==> config.mk <==
export PLATFORM = ihp-sg13g2
export DESIGN_NAME = axi4_instr_seq_flat
export DESIGN_NICKNAME = d
export VERILOG_FILES = /design/src/rtl/axi4_instr_seq_if.sv /design/src/rtl/axi4_instr_seq.sv /design/src/flat_wrapper.sv
export SDC_FILE = /design/constraint.sdc
export NUM_CORES = 2
export LEC_CHECK = 0
export BUFFER_PORTS_ARGS = -buffer_cell sg13g2_buf_4
export CAP_MARGIN = 20
export CORE_AREA = 18 18 512 515
export DETAILED_ROUTE_END_ITERATION = 6
export DIE_AREA = 0 0 530 533
export GPL_TIMING_DRIVEN = 1
export HOLD_SLACK_MARGIN = 0.08
export MAX_ROUTING_LAYER = Metal4
export PLACE_DENSITY_LB_ADDON = 0.08
export SETUP_SLACK_MARGIN = 0.05
export SLEW_MARGIN = 20
export SYNTH_ARGS = -nofsm -noshare
export SYNTH_HDL_FRONTEND = slang
export SYNTH_SLANG_ARGS = --single-unit
==> constraint.sdc <==
create_clock -name clk -period 10.2 [get_ports clk]
set_clock_uncertainty 0.2 [all_clocks]
set_input_delay 2.04 -clock clk [delete_from_list [all_inputs] [get_ports clk]]
set_output_delay 2.04 -clock clk [all_outputs]
set_load 0.02 [all_outputs]
==> src/rtl/axi4_instr_seq_if.sv <==
// Instruction beat stream between the host DMA (master) and axi4_instr_seq (slave).
interface axi4_instr_seq_if #(
  parameter int TDATA_WIDTH = 512
) ();
  logic [TDATA_WIDTH-1:0] S_AXIS_TDATA;
  logic                   S_AXIS_TVALID;
  logic                   S_AXIS_TREADY;

  modport master (output S_AXIS_TDATA, output S_AXIS_TVALID, input S_AXIS_TREADY);
  modport slave  (input S_AXIS_TDATA, input S_AXIS_TVALID, output S_AXIS_TREADY);
endinterface

==> src/rtl/axi4_instr_seq.sv <==
// AXI4-Stream instruction sequencer: buffers beats, issues LANES DDR4 command slots per clock.
// Optional statistics counters are enabled by defining AXI4_INSTR_SEQ_STATS_EN.
module axi4_instr_seq #(
  parameter int TDATA_WIDTH = 512,
  parameter int INSTR_WIDTH = 32,
  parameter int LANES       = 4,
  parameter int FIFO_DEPTH  = 4,
  parameter int BG_WIDTH    = 2,
  parameter int BANK_WIDTH  = 2,
  parameter int COL_WIDTH   = 10,
  parameter int ROW_WIDTH   = 17
) (
  input  logic                        clk,
  input  logic                        rst_n,
  axi4_instr_seq_if.slave             s_axis,
  input  logic                        cmd_ready,
  output logic                        cmd_valid,
  output logic [2:0]                  dbg_opcode,
  output logic [LANES-1:0]            ddr_write,
  output logic [LANES-1:0]            ddr_read,
  output logic [LANES-1:0]            ddr_pre,
  output logic [LANES-1:0]            ddr_act,
  output logic [LANES-1:0]            ddr_ref,
  output logic [LANES-1:0]            ddr_zq,
  output logic [LANES-1:0]            ddr_nop,
  output logic [LANES-1:0]            ddr_ap,
  output logic [LANES-1:0]            ddr_half_bl,
  output logic [LANES-1:0]            ddr_pall,
  output logic [LANES*BG_WIDTH-1:0]   ddr_bg,
  output logic [LANES*BANK_WIDTH-1:0] ddr_bank,
  output logic [LANES*COL_WIDTH-1:0]  ddr_col,
  output logic [LANES*ROW_WIDTH-1:0]  ddr_row
`ifdef AXI4_INSTR_SEQ_STATS_EN
  ,
  output logic [31:0]                 stat_cmds,
  output logic [31:0]                 stat_wait_cycles
`endif
);

  localparam int GROUP_WIDTH = INSTR_WIDTH * LANES;
  localparam int NUM_GROUPS  = TDATA_WIDTH / GROUP_WIDTH;
  localparam int GRP_IDX_W   = (NUM_GROUPS > 1) ? $clog2(NUM_GROUPS) : 1;
  localparam int PTR_W       = $clog2(FIFO_DEPTH);
  localparam int RC_LSB      = 3 + BANK_WIDTH + BG_WIDTH;

  localparam logic [2:0] OP_NOP  = 3'd0;
  localparam logic [2:0] OP_PRE  = 3'd1;
  localparam logic [2:0] OP_ACT  = 3'd2;
  localparam logic [2:0] OP_RD   = 3'd3;
  localparam logic [2:0] OP_WR   = 3'd4;
  localparam logic [2:0] OP_REF  = 3'd5;
  localparam logic [2:0] OP_ZQ   = 3'd6;
  localparam logic [2:0] OP_WAIT = 3'd7;

  typedef enum logic [1:0] {ST_IDLE, ST_ISSUE, ST_WAIT} state_t;

  typedef struct packed {
    logic [LANES-1:0]            write;
    logic [LANES-1:0]            read;
    logic [LANES-1:0]            pre;
    logic [LANES-1:0]            act;
    logic [LANES-1:0]            refresh;
    logic [LANES-1:0]            zq;
    logic [LANES-1:0]            nop;
    logic [LANES-1:0]            ap;
    logic [LANES-1:0]            half_bl;
    logic [LANES-1:0]            pall;
    logic [LANES*BG_WIDTH-1:0]   bg;
    logic [LANES*BANK_WIDTH-1:0] bank;
    logic [LANES*COL_WIDTH-1:0]  col;
    logic [LANES*ROW_WIDTH-1:0]  row;
    logic [2:0]                  opcode0;
  } group_t;

  logic [TDATA_WIDTH-1:0] mem_q [FIFO_DEPTH];
  logic [TDATA_WIDTH-1:0] mem_d [FIFO_DEPTH];
  logic [PTR_W:0]         wr_ptr_q, wr_ptr_d, rd_ptr_q, rd_ptr_d;
  logic                   fifo_empty, fifo_full, push, pop;

  state_t                 state_q, state_d;
  logic [GRP_IDX_W-1:0]   grp_q, grp_d;
  group_t                 out_q, out_d, dec, idle_out;
  logic                   cmd_valid_q, cmd_valid_d;
  logic [15:0]            wait_cnt_q, wait_cnt_d, wait_max_q, wait_max_d, dec_wait_max;
  logic [TDATA_WIDTH-1:0] head_beat;
  logic [GROUP_WIDTH-1:0] grp_bits;
  logic [2:0]             lane_op;
  logic [15:0]            lane_cnt;
  logic                   load_grp;

  assign fifo_empty = (wr_ptr_q == rd_ptr_q);
  assign fifo_full  = (wr_ptr_q[PTR_W] != rd_ptr_q[PTR_W]) &&
                      (wr_ptr_q[PTR_W-1:0] == rd_ptr_q[PTR_W-1:0]);
  assign s_axis.S_AXIS_TREADY = rst_n && !fifo_full;
  assign push       = s_axis.S_AXIS_TVALID && s_axis.S_AXIS_TREADY;
  assign head_beat  = mem_q[rd_ptr_q[PTR_W-1:0]];
  assign grp_bits   = head_beat[grp_q*GROUP_WIDTH +: GROUP_WIDTH];

  always_comb begin
    mem_d    = mem_q;
    wr_ptr_d = wr_ptr_q;
    rd_ptr_d = rd_ptr_q;
    if (push) begin
      mem_d[wr_ptr_q[PTR_W-1:0]] = s_axis.S_AXIS_TDATA;
      wr_ptr_d = wr_ptr_q + 1'b1;
    end
    if (pop) rd_ptr_d = rd_ptr_q + 1'b1;
  end

  // Decode the head group; WAIT lanes show as NOP and contribute their count to the group maximum.
  always_comb begin
    dec          = '0;
    dec_wait_max = '0;
    lane_op      = '0;
    lane_cnt     = '0;
    dec.opcode0  = grp_bits[2:0];
    for (int l = 0; l < LANES; l++) begin
      lane_op  = grp_bits[l*INSTR_WIDTH +: 3];
      lane_cnt = grp_bits[l*INSTR_WIDTH+3 +: 16];
      case (lane_op)
        OP_PRE: begin
          dec.pre[l]  = 1'b1;
          dec.pall[l] = grp_bits[l*INSTR_WIDTH+RC_LSB];
        end
        OP_ACT: dec.act[l] = 1'b1;
        OP_RD: begin
          dec.read[l]    = 1'b1;
          dec.ap[l]      = grp_bits[l*INSTR_WIDTH+INSTR_WIDTH-1];
          dec.half_bl[l] = grp_bits[l*INSTR_WIDTH+INSTR_WIDTH-2];
        end
        OP_WR: begin
          dec.write[l]   = 1'b1;
          dec.ap[l]      = grp_bits[l*INSTR_WIDTH+INSTR_WIDTH-1];
          dec.half_bl[l] = grp_bits[l*INSTR_WIDTH+INSTR_WIDTH-2];
        end
        OP_REF: dec.refresh[l] = 1'b1;
        OP_ZQ:  dec.zq[l] = 1'b1;
        OP_WAIT: begin
          dec.nop[l] = 1'b1;
          if (lane_cnt > dec_wait_max) dec_wait_max = lane_cnt;
        end
        default: dec.nop[l] = 1'b1;
      endcase
      if (lane_op != OP_NOP && lane_op != OP_WAIT) begin
        dec.bank[l*BANK_WIDTH +: BANK_WIDTH] = grp_bits[l*INSTR_WIDTH+3 +: BANK_WIDTH];
        dec.bg[l*BG_WIDTH +: BG_WIDTH]       = grp_bits[l*INSTR_WIDTH+3+BANK_WIDTH +: BG_WIDTH];
        dec.col[l*COL_WIDTH +: COL_WIDTH]    = grp_bits[l*INSTR_WIDTH+RC_LSB +: COL_WIDTH];
        dec.row[l*ROW_WIDTH +: ROW_WIDTH]    = grp_bits[l*INSTR_WIDTH+RC_LSB +: ROW_WIDTH];
      end
    end
  end

  // Outputs are a registered stage: a new group loads when the previous one is accepted or absent.
  always_comb begin
    idle_out     = '0;
    idle_out.nop = '1;
    state_d      = state_q;
    grp_d        = grp_q;
    out_d        = out_q;
    cmd_valid_d  = cmd_valid_q;
    wait_cnt_d   = wait_cnt_q;
    wait_max_d   = wait_max_q;
    pop          = 1'b0;
    load_grp     = 1'b0;
    case (state_q)
      ST_IDLE: begin
        out_d       = idle_out;
        cmd_valid_d = 1'b0;
        if (!fifo_empty) state_d = ST_ISSUE;
      end
      ST_ISSUE: begin
        if (!cmd_valid_q || cmd_ready) begin
          if (cmd_valid_q && wait_max_q != '0) begin
            state_d     = ST_WAIT;
            wait_cnt_d  = wait_max_q;
            out_d       = idle_out;
            cmd_valid_d = 1'b0;
          end else if (!fifo_empty) begin
            load_grp = 1'b1;
          end else begin
            state_d     = ST_IDLE;
            out_d       = idle_out;
            cmd_valid_d = 1'b0;
          end
        end
      end
      ST_WAIT: begin
        if (cmd_ready) begin
          if (wait_cnt_q > 16'd1) begin
            wait_cnt_d = wait_cnt_q - 16'd1;
          end else if (!fifo_empty) begin
            load_grp = 1'b1;
          end else begin
            state_d    = ST_IDLE;
            wait_cnt_d = '0;
          end
        end
      end
      default: state_d = ST_IDLE;
    endcase
    if (load_grp) begin
      state_d     = ST_ISSUE;
      out_d       = dec;
      cmd_valid_d = 1'b1;
      wait_max_d  = dec_wait_max;
      wait_cnt_d  = '0;
      if (grp_q == GRP_IDX_W'(NUM_GROUPS - 1)) begin
        grp_d = '0;
        pop   = 1'b1;
      end else begin
        grp_d = grp_q + 1'b1;
      end
    end
  end

  always_ff @(posedge clk) begin
    if (!rst_n) begin
      state_q     <= ST_IDLE;
      wr_ptr_q    <= '0;
      rd_ptr_q    <= '0;
      grp_q       <= '0;
      out_q       <= '0;
      cmd_valid_q <= 1'b0;
      wait_cnt_q  <= '0;
      wait_max_q  <= '0;
    end else begin
      state_q     <= state_d;
      wr_ptr_q    <= wr_ptr_d;
      rd_ptr_q    <= rd_ptr_d;
      grp_q       <= grp_d;
      out_q       <= out_d;
      cmd_valid_q <= cmd_valid_d;
      wait_cnt_q  <= wait_cnt_d;
      wait_max_q  <= wait_max_d;
    end
  end

  always_ff @(posedge clk) begin
    mem_q <= mem_d;
  end

  assign cmd_valid   = cmd_valid_q;
  assign dbg_opcode  = out_q.opcode0;
  assign ddr_write   = out_q.write;
  assign ddr_read    = out_q.read;
  assign ddr_pre     = out_q.pre;
  assign ddr_act     = out_q.act;
  assign ddr_ref     = out_q.refresh;
  assign ddr_zq      = out_q.zq;
  assign ddr_nop     = out_q.nop;
  assign ddr_ap      = out_q.ap;
  assign ddr_half_bl = out_q.half_bl;
  assign ddr_pall    = out_q.pall;
  assign ddr_bg      = out_q.bg;
  assign ddr_bank    = out_q.bank;
  assign ddr_col     = out_q.col;
  assign ddr_row     = out_q.row;

`ifdef AXI4_INSTR_SEQ_STATS_EN
  logic [31:0] stat_cmds_q, stat_cmds_d, stat_wait_q, stat_wait_d, cmd_lanes;
  logic [32:0] cmds_sum;

  // A lane counts as a command exactly when its NOP strobe is low in an accepted group.
  always_comb begin
    stat_cmds_d = stat_cmds_q;
    stat_wait_d = stat_wait_q;
    cmd_lanes   = '0;
    cmds_sum    = '0;
    for (int l = 0; l < LANES; l++) begin
      if (!out_q.nop[l]) cmd_lanes = cmd_lanes + 32'd1;
    end
    if (cmd_valid_q && cmd_ready) begin
      cmds_sum    = {1'b0, stat_cmds_q} + {1'b0, cmd_lanes};
      stat_cmds_d = cmds_sum[32] ? '1 : cmds_sum[31:0];
    end
    if (state_q == ST_WAIT && cmd_ready && stat_wait_q != '1) stat_wait_d = stat_wait_q + 32'd1;
  end

  always_ff @(posedge clk) begin
    if (!rst_n) begin
      stat_cmds_q <= '0;
      stat_wait_q <= '0;
    end else begin
      stat_cmds_q <= stat_cmds_d;
      stat_wait_q <= stat_wait_d;
    end
  end

  assign stat_cmds        = stat_cmds_q;
  assign stat_wait_cycles = stat_wait_q;
`endif

endmodule

==> src/flat_wrapper.sv <==
// flat-port wrapper written by rule: the top's interface ports become plain ports
module axi4_instr_seq_flat 
#(
  parameter int TDATA_WIDTH = 512,
  parameter int INSTR_WIDTH = 32,
  parameter int LANES       = 4,
  parameter int FIFO_DEPTH  = 4,
  parameter int BG_WIDTH    = 2,
  parameter int BANK_WIDTH  = 2,
  parameter int COL_WIDTH   = 10,
  parameter int ROW_WIDTH   = 17
)
  (clk, rst_n, cmd_ready, cmd_valid, dbg_opcode, ddr_write, ddr_read, ddr_pre, ddr_act, ddr_ref, ddr_zq, ddr_nop, ddr_ap, ddr_half_bl, ddr_pall, ddr_bg, ddr_bank, ddr_col, ddr_row, s_axis_S_AXIS_TDATA, s_axis_S_AXIS_TVALID, s_axis_S_AXIS_TREADY);
  axi4_instr_seq_if #(.TDATA_WIDTH(TDATA_WIDTH)) s_axis_i ();
  input  logic clk;
  input  logic rst_n;
  input  logic cmd_ready;
  output logic cmd_valid;
  output logic [2:0] dbg_opcode;
  output logic [LANES-1:0] ddr_write;
  output logic [LANES-1:0] ddr_read;
  output logic [LANES-1:0] ddr_pre;
  output logic [LANES-1:0] ddr_act;
  output logic [LANES-1:0] ddr_ref;
  output logic [LANES-1:0] ddr_zq;
  output logic [LANES-1:0] ddr_nop;
  output logic [LANES-1:0] ddr_ap;
  output logic [LANES-1:0] ddr_half_bl;
  output logic [LANES-1:0] ddr_pall;
  output logic [LANES*BG_WIDTH-1:0] ddr_bg;
  output logic [LANES*BANK_WIDTH-1:0] ddr_bank;
  output logic [LANES*COL_WIDTH-1:0] ddr_col;
  output logic [LANES*ROW_WIDTH-1:0] ddr_row;
  input wire logic [$bits(s_axis_i.S_AXIS_TDATA)-1:0] s_axis_S_AXIS_TDATA;
  input wire logic [$bits(s_axis_i.S_AXIS_TVALID)-1:0] s_axis_S_AXIS_TVALID;
  output wire logic [$bits(s_axis_i.S_AXIS_TREADY)-1:0] s_axis_S_AXIS_TREADY;
  assign s_axis_i.S_AXIS_TDATA = s_axis_S_AXIS_TDATA;
  assign s_axis_i.S_AXIS_TVALID = s_axis_S_AXIS_TVALID;
  assign s_axis_S_AXIS_TREADY = s_axis_i.S_AXIS_TREADY;
  axi4_instr_seq #(.TDATA_WIDTH(TDATA_WIDTH), .INSTR_WIDTH(INSTR_WIDTH), .LANES(LANES), .FIFO_DEPTH(FIFO_DEPTH), .BG_WIDTH(BG_WIDTH), .BANK_WIDTH(BANK_WIDTH), .COL_WIDTH(COL_WIDTH), .ROW_WIDTH(ROW_WIDTH)) u_core (.clk(clk), .rst_n(rst_n), .s_axis(s_axis_i), .cmd_ready(cmd_ready), .cmd_valid(cmd_valid), .dbg_opcode(dbg_opcode), .ddr_write(ddr_write), .ddr_read(ddr_read), .ddr_pre(ddr_pre), .ddr_act(ddr_act), .ddr_ref(ddr_ref), .ddr_zq(ddr_zq), .ddr_nop(ddr_nop), .ddr_ap(ddr_ap), .ddr_half_bl(ddr_half_bl), .ddr_pall(ddr_pall), .ddr_bg(ddr_bg), .ddr_bank(ddr_bank), .ddr_col(ddr_col), .ddr_row(ddr_row));
endmodule
* Word level (Yosys, flattened, before mapping)
Cells that the tools add are included.
Operators by class: eq/ne operators 49, shifts and indexed selects 1, $add $sub $neg 4, bitwise logic cells 3, magnitude comparators 8, mux-type cells 103, reduce and logical (&&, ||, !) cells 33
Operators by type and width (count):
- $bwmux 2048 | 1
- $mux 512 | 3
- $bmux 512 s2 | 1
- $demux 512 s2 | 1
- $mux 167 | 4
- $shiftx 512x10->128 | 1
- $pmux 167 s2 | 1
- $mux 16 | 13
- $mux 17 | 4
- $mux 1 | 52
- $eq 3x3->1 const B | 16
- $gt 16x16->1 | 3
- $mux 10 | 4
- $gt 16x1->1 const B | 2
- $pmux 16 s2 | 1
- $mux 2 | 15
- $eq 3x2->1 const B | 8
- $reduce_or 6->1 | 4
- $reduce_bool 16->1 | 1
- $sub 16x1->16 const B | 1
- $ne 3x3->1 const B | 5
- $reduce_bool 3->1 | 5
- $eq 3x1->1 const B | 4
- $reduce_or 2->1 | 5
- other kinds (26) | 46
Word-level totals: word-level logic and storage cells 228, register bits 2258, bits of input ports 516, output and inout bits 169

* Longest topological paths before layout
depth in word-level cells 17, gate-level depth with buffers 34

* Worst setup path after synthesis
No wires, ideal clock.
kind flip-flop to output port, start point register u_core.rd_ptr_q[0], end point output s_axis_S_AXIS_TREADY, stages on the path, launching flop included 20, setup slack 5.306 ns, arrival time 2.654 ns, path buffers 16, cell sequence dfrbpq_1 -> buf_16 -> buf_16 -> buf_16 -> buf_8 -> buf_8 -> buf_8 -> buf_8 -> buf_4 -> buf_8 -> buf_8 -> buf_8 -> buf_4 -> buf_4 -> buf_4 -> buf_8 -> buf_4 -> xor2_1 -> nor2_1 -> a21oi_1
On the way: word-level cells in the longest chain between the ends 4
Ends and longest elaborated chain:
- start, declared | RTL line axi4_instr_seq.sv:77 | logic [PTR_W:0] wr_ptr_q, wr_ptr_d, rd_ptr_q, rd_ptr_d;
- start signal, assigned | RTL line axi4_instr_seq.sv:229 | rd_ptr_q <= rd_ptr_d;
- $eq 2x2->1 | RTL line axi4_instr_seq.sv:93 | (wr_ptr_q[PTR_W-1:0] == rd_ptr_q[PTR_W-1:0]);
- $logic_and 1x1->1 | RTL line axi4_instr_seq.sv:92 | assign fifo_full = (wr_ptr_q[PTR_W] != rd_ptr_q[PTR_W]) &&
- $logic_not 1->1 | RTL line axi4_instr_seq.sv:94 | assign s_axis.S_AXIS_TREADY = rst_n && !fifo_full;
- $logic_and 1x1->1 | RTL line axi4_instr_seq.sv:94
- end, declared | RTL line flat_wrapper.sv:36 | output wire logic [$bits(s_axis_i.S_AXIS_TREADY)-1:0] s_axis_S_AXIS_TREADY;
Every way passes these cells.

* Worst setup path in the final report
start point register u_core.rd_ptr_q[0], end point register u_core.wait_max_q[4]
On the way: word-level cells in the longest chain between the ends 17, elaborated cells on any way between the ends 28, those cells by class 4 x order compare; 5 x eq/ne; 1 x shift; 17 x mux; 1 x bitwise
Ends and longest elaborated chain:
- $not 2->3 (not written as such) | RTL line axi4_instr_seq.sv:96 | assign head_beat = mem_q[rd_ptr_q[PTR_W-1:0]];
- $bmux 512 s2 | RTL line axi4_instr_seq.sv:96
- $mux 512 (not written as such) (2 in series) | RTL line axi4_instr_seq.sv:96
- $shiftx 512x10->128 | RTL line axi4_instr_seq.sv:97 | assign grp_bits = head_beat[grp_q*GROUP_WIDTH +: GROUP_WIDTH];
- $gt 16x1->1 | RTL line axi4_instr_seq.sv:140 | if (lane_cnt > dec_wait_max) dec_wait_max = lane_cnt;
- $mux 16 | RTL line axi4_instr_seq.sv:140
- $mux 16 | RTL line axi4_instr_seq.sv:120 | case (lane_op)
- $gt 16x16->1 | RTL line axi4_instr_seq.sv:140
- $mux 16 | RTL line axi4_instr_seq.sv:140
- $mux 16 | RTL line axi4_instr_seq.sv:120
- $gt 16x16->1 | RTL line axi4_instr_seq.sv:140
- $mux 16 | RTL line axi4_instr_seq.sv:140
- $mux 16 | RTL line axi4_instr_seq.sv:120
- $gt 16x16->1 | RTL line axi4_instr_seq.sv:140
- $mux 16 | RTL line axi4_instr_seq.sv:140
- $mux 16 | RTL line axi4_instr_seq.sv:120
- end signal, assigned | RTL line axi4_instr_seq.sv:234 | wait_max_q <= wait_max_d;
- end, declared | RTL line axi4_instr_seq.sv:84 | logic [15:0] wait_cnt_q, wait_cnt_d, wait_max_q, wait_max_d, dec_wait_max;
Several ways; a longest one is shown, not always the timed one. The select of a mux whose other input is x is not followed. A chain may end at the register's enable or synchronous reset.

==> flow_metrics.py <==
metrics = {
    "floorplanning": {
        "dieWidth_um": 530,
        "core_area_mm2": 0.2443,
        "start_util_pct": 63.48,
        "die_area_mm2": 0.2825,
        "ioPinCount": 685,
        "tapCellCount": 0,
        "die_height_um": 533,
        "rows": 131,
    },
    "synthesis": {
        "yosysSeqAreaShare_pct": 57.92,
        "synth_warnings": 1,
        "avgSynthCellArea_um2": 27.71,
        "netlist_area_mm2": 0.1551,
        "synth_area_leaders": "dfrbpq_1 (58%), mux2_1 (20%), mux4_1 (12%), a22oi_1 (1.3%), buf_2 (1.3%)",
        "ys_seq_elements": 1834,
        "synth_top_flop_cell": "dfrbpq_1",
        "synth_top_cell_by_area": "dfrbpq_1",
        "yosysUniqueCellTypes": 40,
        "synthCells": 5598,
        "synth_top_cell_area_share_pct": 57.92,
    },
    "finish": {
        "multi_input_area_mm2": 0.05910,
        "area_growth_pct": 22.80,
        "seqCellArea_mm2": 0.08985,
        "final_cell_count_no_fill": 8372,
        "postLayoutCoreUtil_pct": 77.96,
        "n_antenna_cell": 0,
        "fillCellCount": 8483,
        "finalNetCount": 8863,
        "drive_above_1_share_pct": 11.35,
    },
    "grt": {
        "gr-usage-all-layers_pct": 19.18,
        "grt_pass1_vias": 56710,
        "antenna_found_initial": 1,
        "globalRouteOverflowTotal": 0,
        "grt_pass1_wl_um": 461200,
        "grt_max_degree": 17,
    },
    "timing": {
        "grt_setup_unrepaired": "false",
        "fin_tns_setup_ns": 0,
        "finalHoldViolCount": 0,
        "fmax_ghz": 0.1436,
        "drv_fanout": 1,
        "setup_viol": 0,
        "hold_ws_ns": 0.09754,
        "fin_crit_ns": 6.966,
        "fin_crit_sh_pct": 68.29,
        "max_slew.worst_pin.slew_ns": 0.7873,
        "max-slew-margin-rel_pct": 68.60,
        "slew_violations": 0,
    },
    "clock_tree": {
        "clk_latency_ns": 0.45,
        "cts_resized": 0,
        "cts_tree": "done",
        "cts_root_buffer": "buf_16",
        "cts_buffers": 311,
        "clockBufferDepth": 4,
        "postCtsSetupBuffers": 0,
        "cts.htree.levels": 6,
        "hold_buffers": 0,
        "clock-sinks": 1834,
        "path_clk_slew_ns": 0.02,
    },
    "critical_path": {
        "crit_path_frequent_cell": "buf_1",
        "crit_type": "reg2reg",
        "reg2reg_slack_ns": 3.23,
        "crit_fanout": 8,
        "cp.buffers_inverters": 11,
        "critPathRequiredTime_ns": 10.31,
        "path_delay_family": "buffers and inverters",
        "cp-end-kind": "flip-flop",
        "start_kind": "flip-flop",
        "critical_path.slowest_cell": "buf_1",
        "slowest_delay_ns": 0.43,
        "cp.arrival_ns": 7.07,
    },
    "detailed_routing": {
        "initialDrtViolationCount": 2527,
        "ant_nets": 0,
        "vias": 51540,
        "dr.pass1.iters": 7,
        "drt-total-wl_um": 313100,
        "viasPerCell": 6.156,
        "drcViolationCount": 0,
        "detail_route.wl_per_cell_um": 37.39,
    },
    "worst_hold_path": {
        "hp-class": "reg2reg",
    },
    "placed_design": {
        "place_congestion": 0.6842,
        "dp.cells": 8034,
        "port_buffers": 588,
        "dpl.hpwl_um": 243000,
    },
    "pwr": {
        "ir_drop_uv": 3171,
        "leakagePower_uw": 4.987,
        "power_density_mw_per_mm2": 112.5,
    },
    "run_status": {
        "violations": "max-fanout violations",
        "status": "finished, violations left",
    },
    "job": {
        "maxCapViolCount": 0,
    },
}
-- per-stage QoR --
stage,area (um2),setup WS (ns),total power (uW)
6_report,190500,3.234,21430
5_1_grt,190500,2.722,21970
4_1_cts,190500,3.271,21420
3_5_place_dp,175200,3.268,14350
3_3_place_gp,175200,3.346,14240
2_1_floorplan,168400,5.306,13690
-- worst reg2reg max path: cells and delay by family, from the launching register on --
family | cells | stage delay (ns)
AND/OR/NAND/NOR | 6 | 1.05
multiplexers | 3 | 0.60
buffers and inverters | 11 | 2.89
flip-flops | 1 | 0.26
AO/OA/AOI/OAI | 11 | 1.86
-- sequential cells by signal (all words and copies together), names as in the netlist, 8 cells and up --
signal and flops:
u_core.mem_q 1664, u_core.ddr_row 68, u_core.wait_cnt_q 16, u_core.wait_max_q 16, u_core.ddr_bank 8, u_core.ddr_bg 8
-- placed cells by master, fill, tap and decap left out, drive strengths merged, types with 82 or more instances in the layout --
master / n
a21oi: 84
a22oi: 187
buf: 1476
dfrbpq: 1834
mux2: 1721
mux4: 493
nand2: 82
nor2: 202
o21ai: 91
tiehi: 1834
-- worst paths after layout --
kind	start	cells after the start	end
max	u_core.rd_ptr_q[0]	31	u_core.wait_max_q[4]
min	u_core.ddr_nop[3]	2	u_core.ddr_nop[3]
max reg2reg	u_core.rd_ptr_q[0]	31	u_core.wait_max_q[4]
min reg2reg	u_core.ddr_nop[3]	2	u_core.ddr_nop[3]
-- routing by layer --
layer   vias up  wire length (um)  GRT usage (%)
Metal5        -                 0              -
Metal1    26450                 -              -
Metal4        0              6949         0.4365
Metal2    24330            159800          32.27
Metal3      758            146300          23.78
-- cells in the mapped netlist (2+ instances only) --
library cell	number
nand2b_1	36
buf_4	80
buf_8	37
nor2_1	201
nand3b_1	5
nand4_1	12
nand2_1	80
a21o_1	22
and3_1	5
nor4_1	12
inv_1	64
buf_2	215
dfrbpq_1	1834
xor2_1	15
a22oi_1	187
buf_1	194
a21oi_2	10
and2_1	22
or2_1	9
mux4_1	493
nor2b_1	30
o21ai_1	91
nor2b_2	3
or3_1	15
nand2_2	2
mux2_1	1721
a221oi_1	13
xnor2_1	25
nor3_1	25
buf_16	9
and4_1	6
nor4_2	3
or4_1	2
nand3_1	41
a21oi_1	74
-- final cells by class --
class	count	area share (%)
inverters	66	0.1924
clock buffers	338	8.049
multi-input cells	3162	31.03
flip-flops and latches	1834	47.17
tie cells	1834	6.988
repair buffers	1138	6.578
-- cell families (layout without fill, tap and decap cells) --
group | count (synthesis) | count (layout) | synth area share [%]
muxes | 2214 | 2214 | 32.24
DFF | 1834 | 1834 | 57.92
buffers and inverters | 601 | 1542 | 3.976
and+or+nand+nor | 511 | 511 | 2.812
AOI/OAI and AO/OA | 397 | 397 | 2.668
xor gates and xnor gates | 40 | 40 | 0.3743
other | 1 | 1834 | 0.004679
-- report_power, final --
part           internal (uW)  total (uW)  switching (uW)
registers              11700       12200             525
logic                   1260        2120             856
clock network           4820        7090            2260
Power figures use the tool's default switching activity.
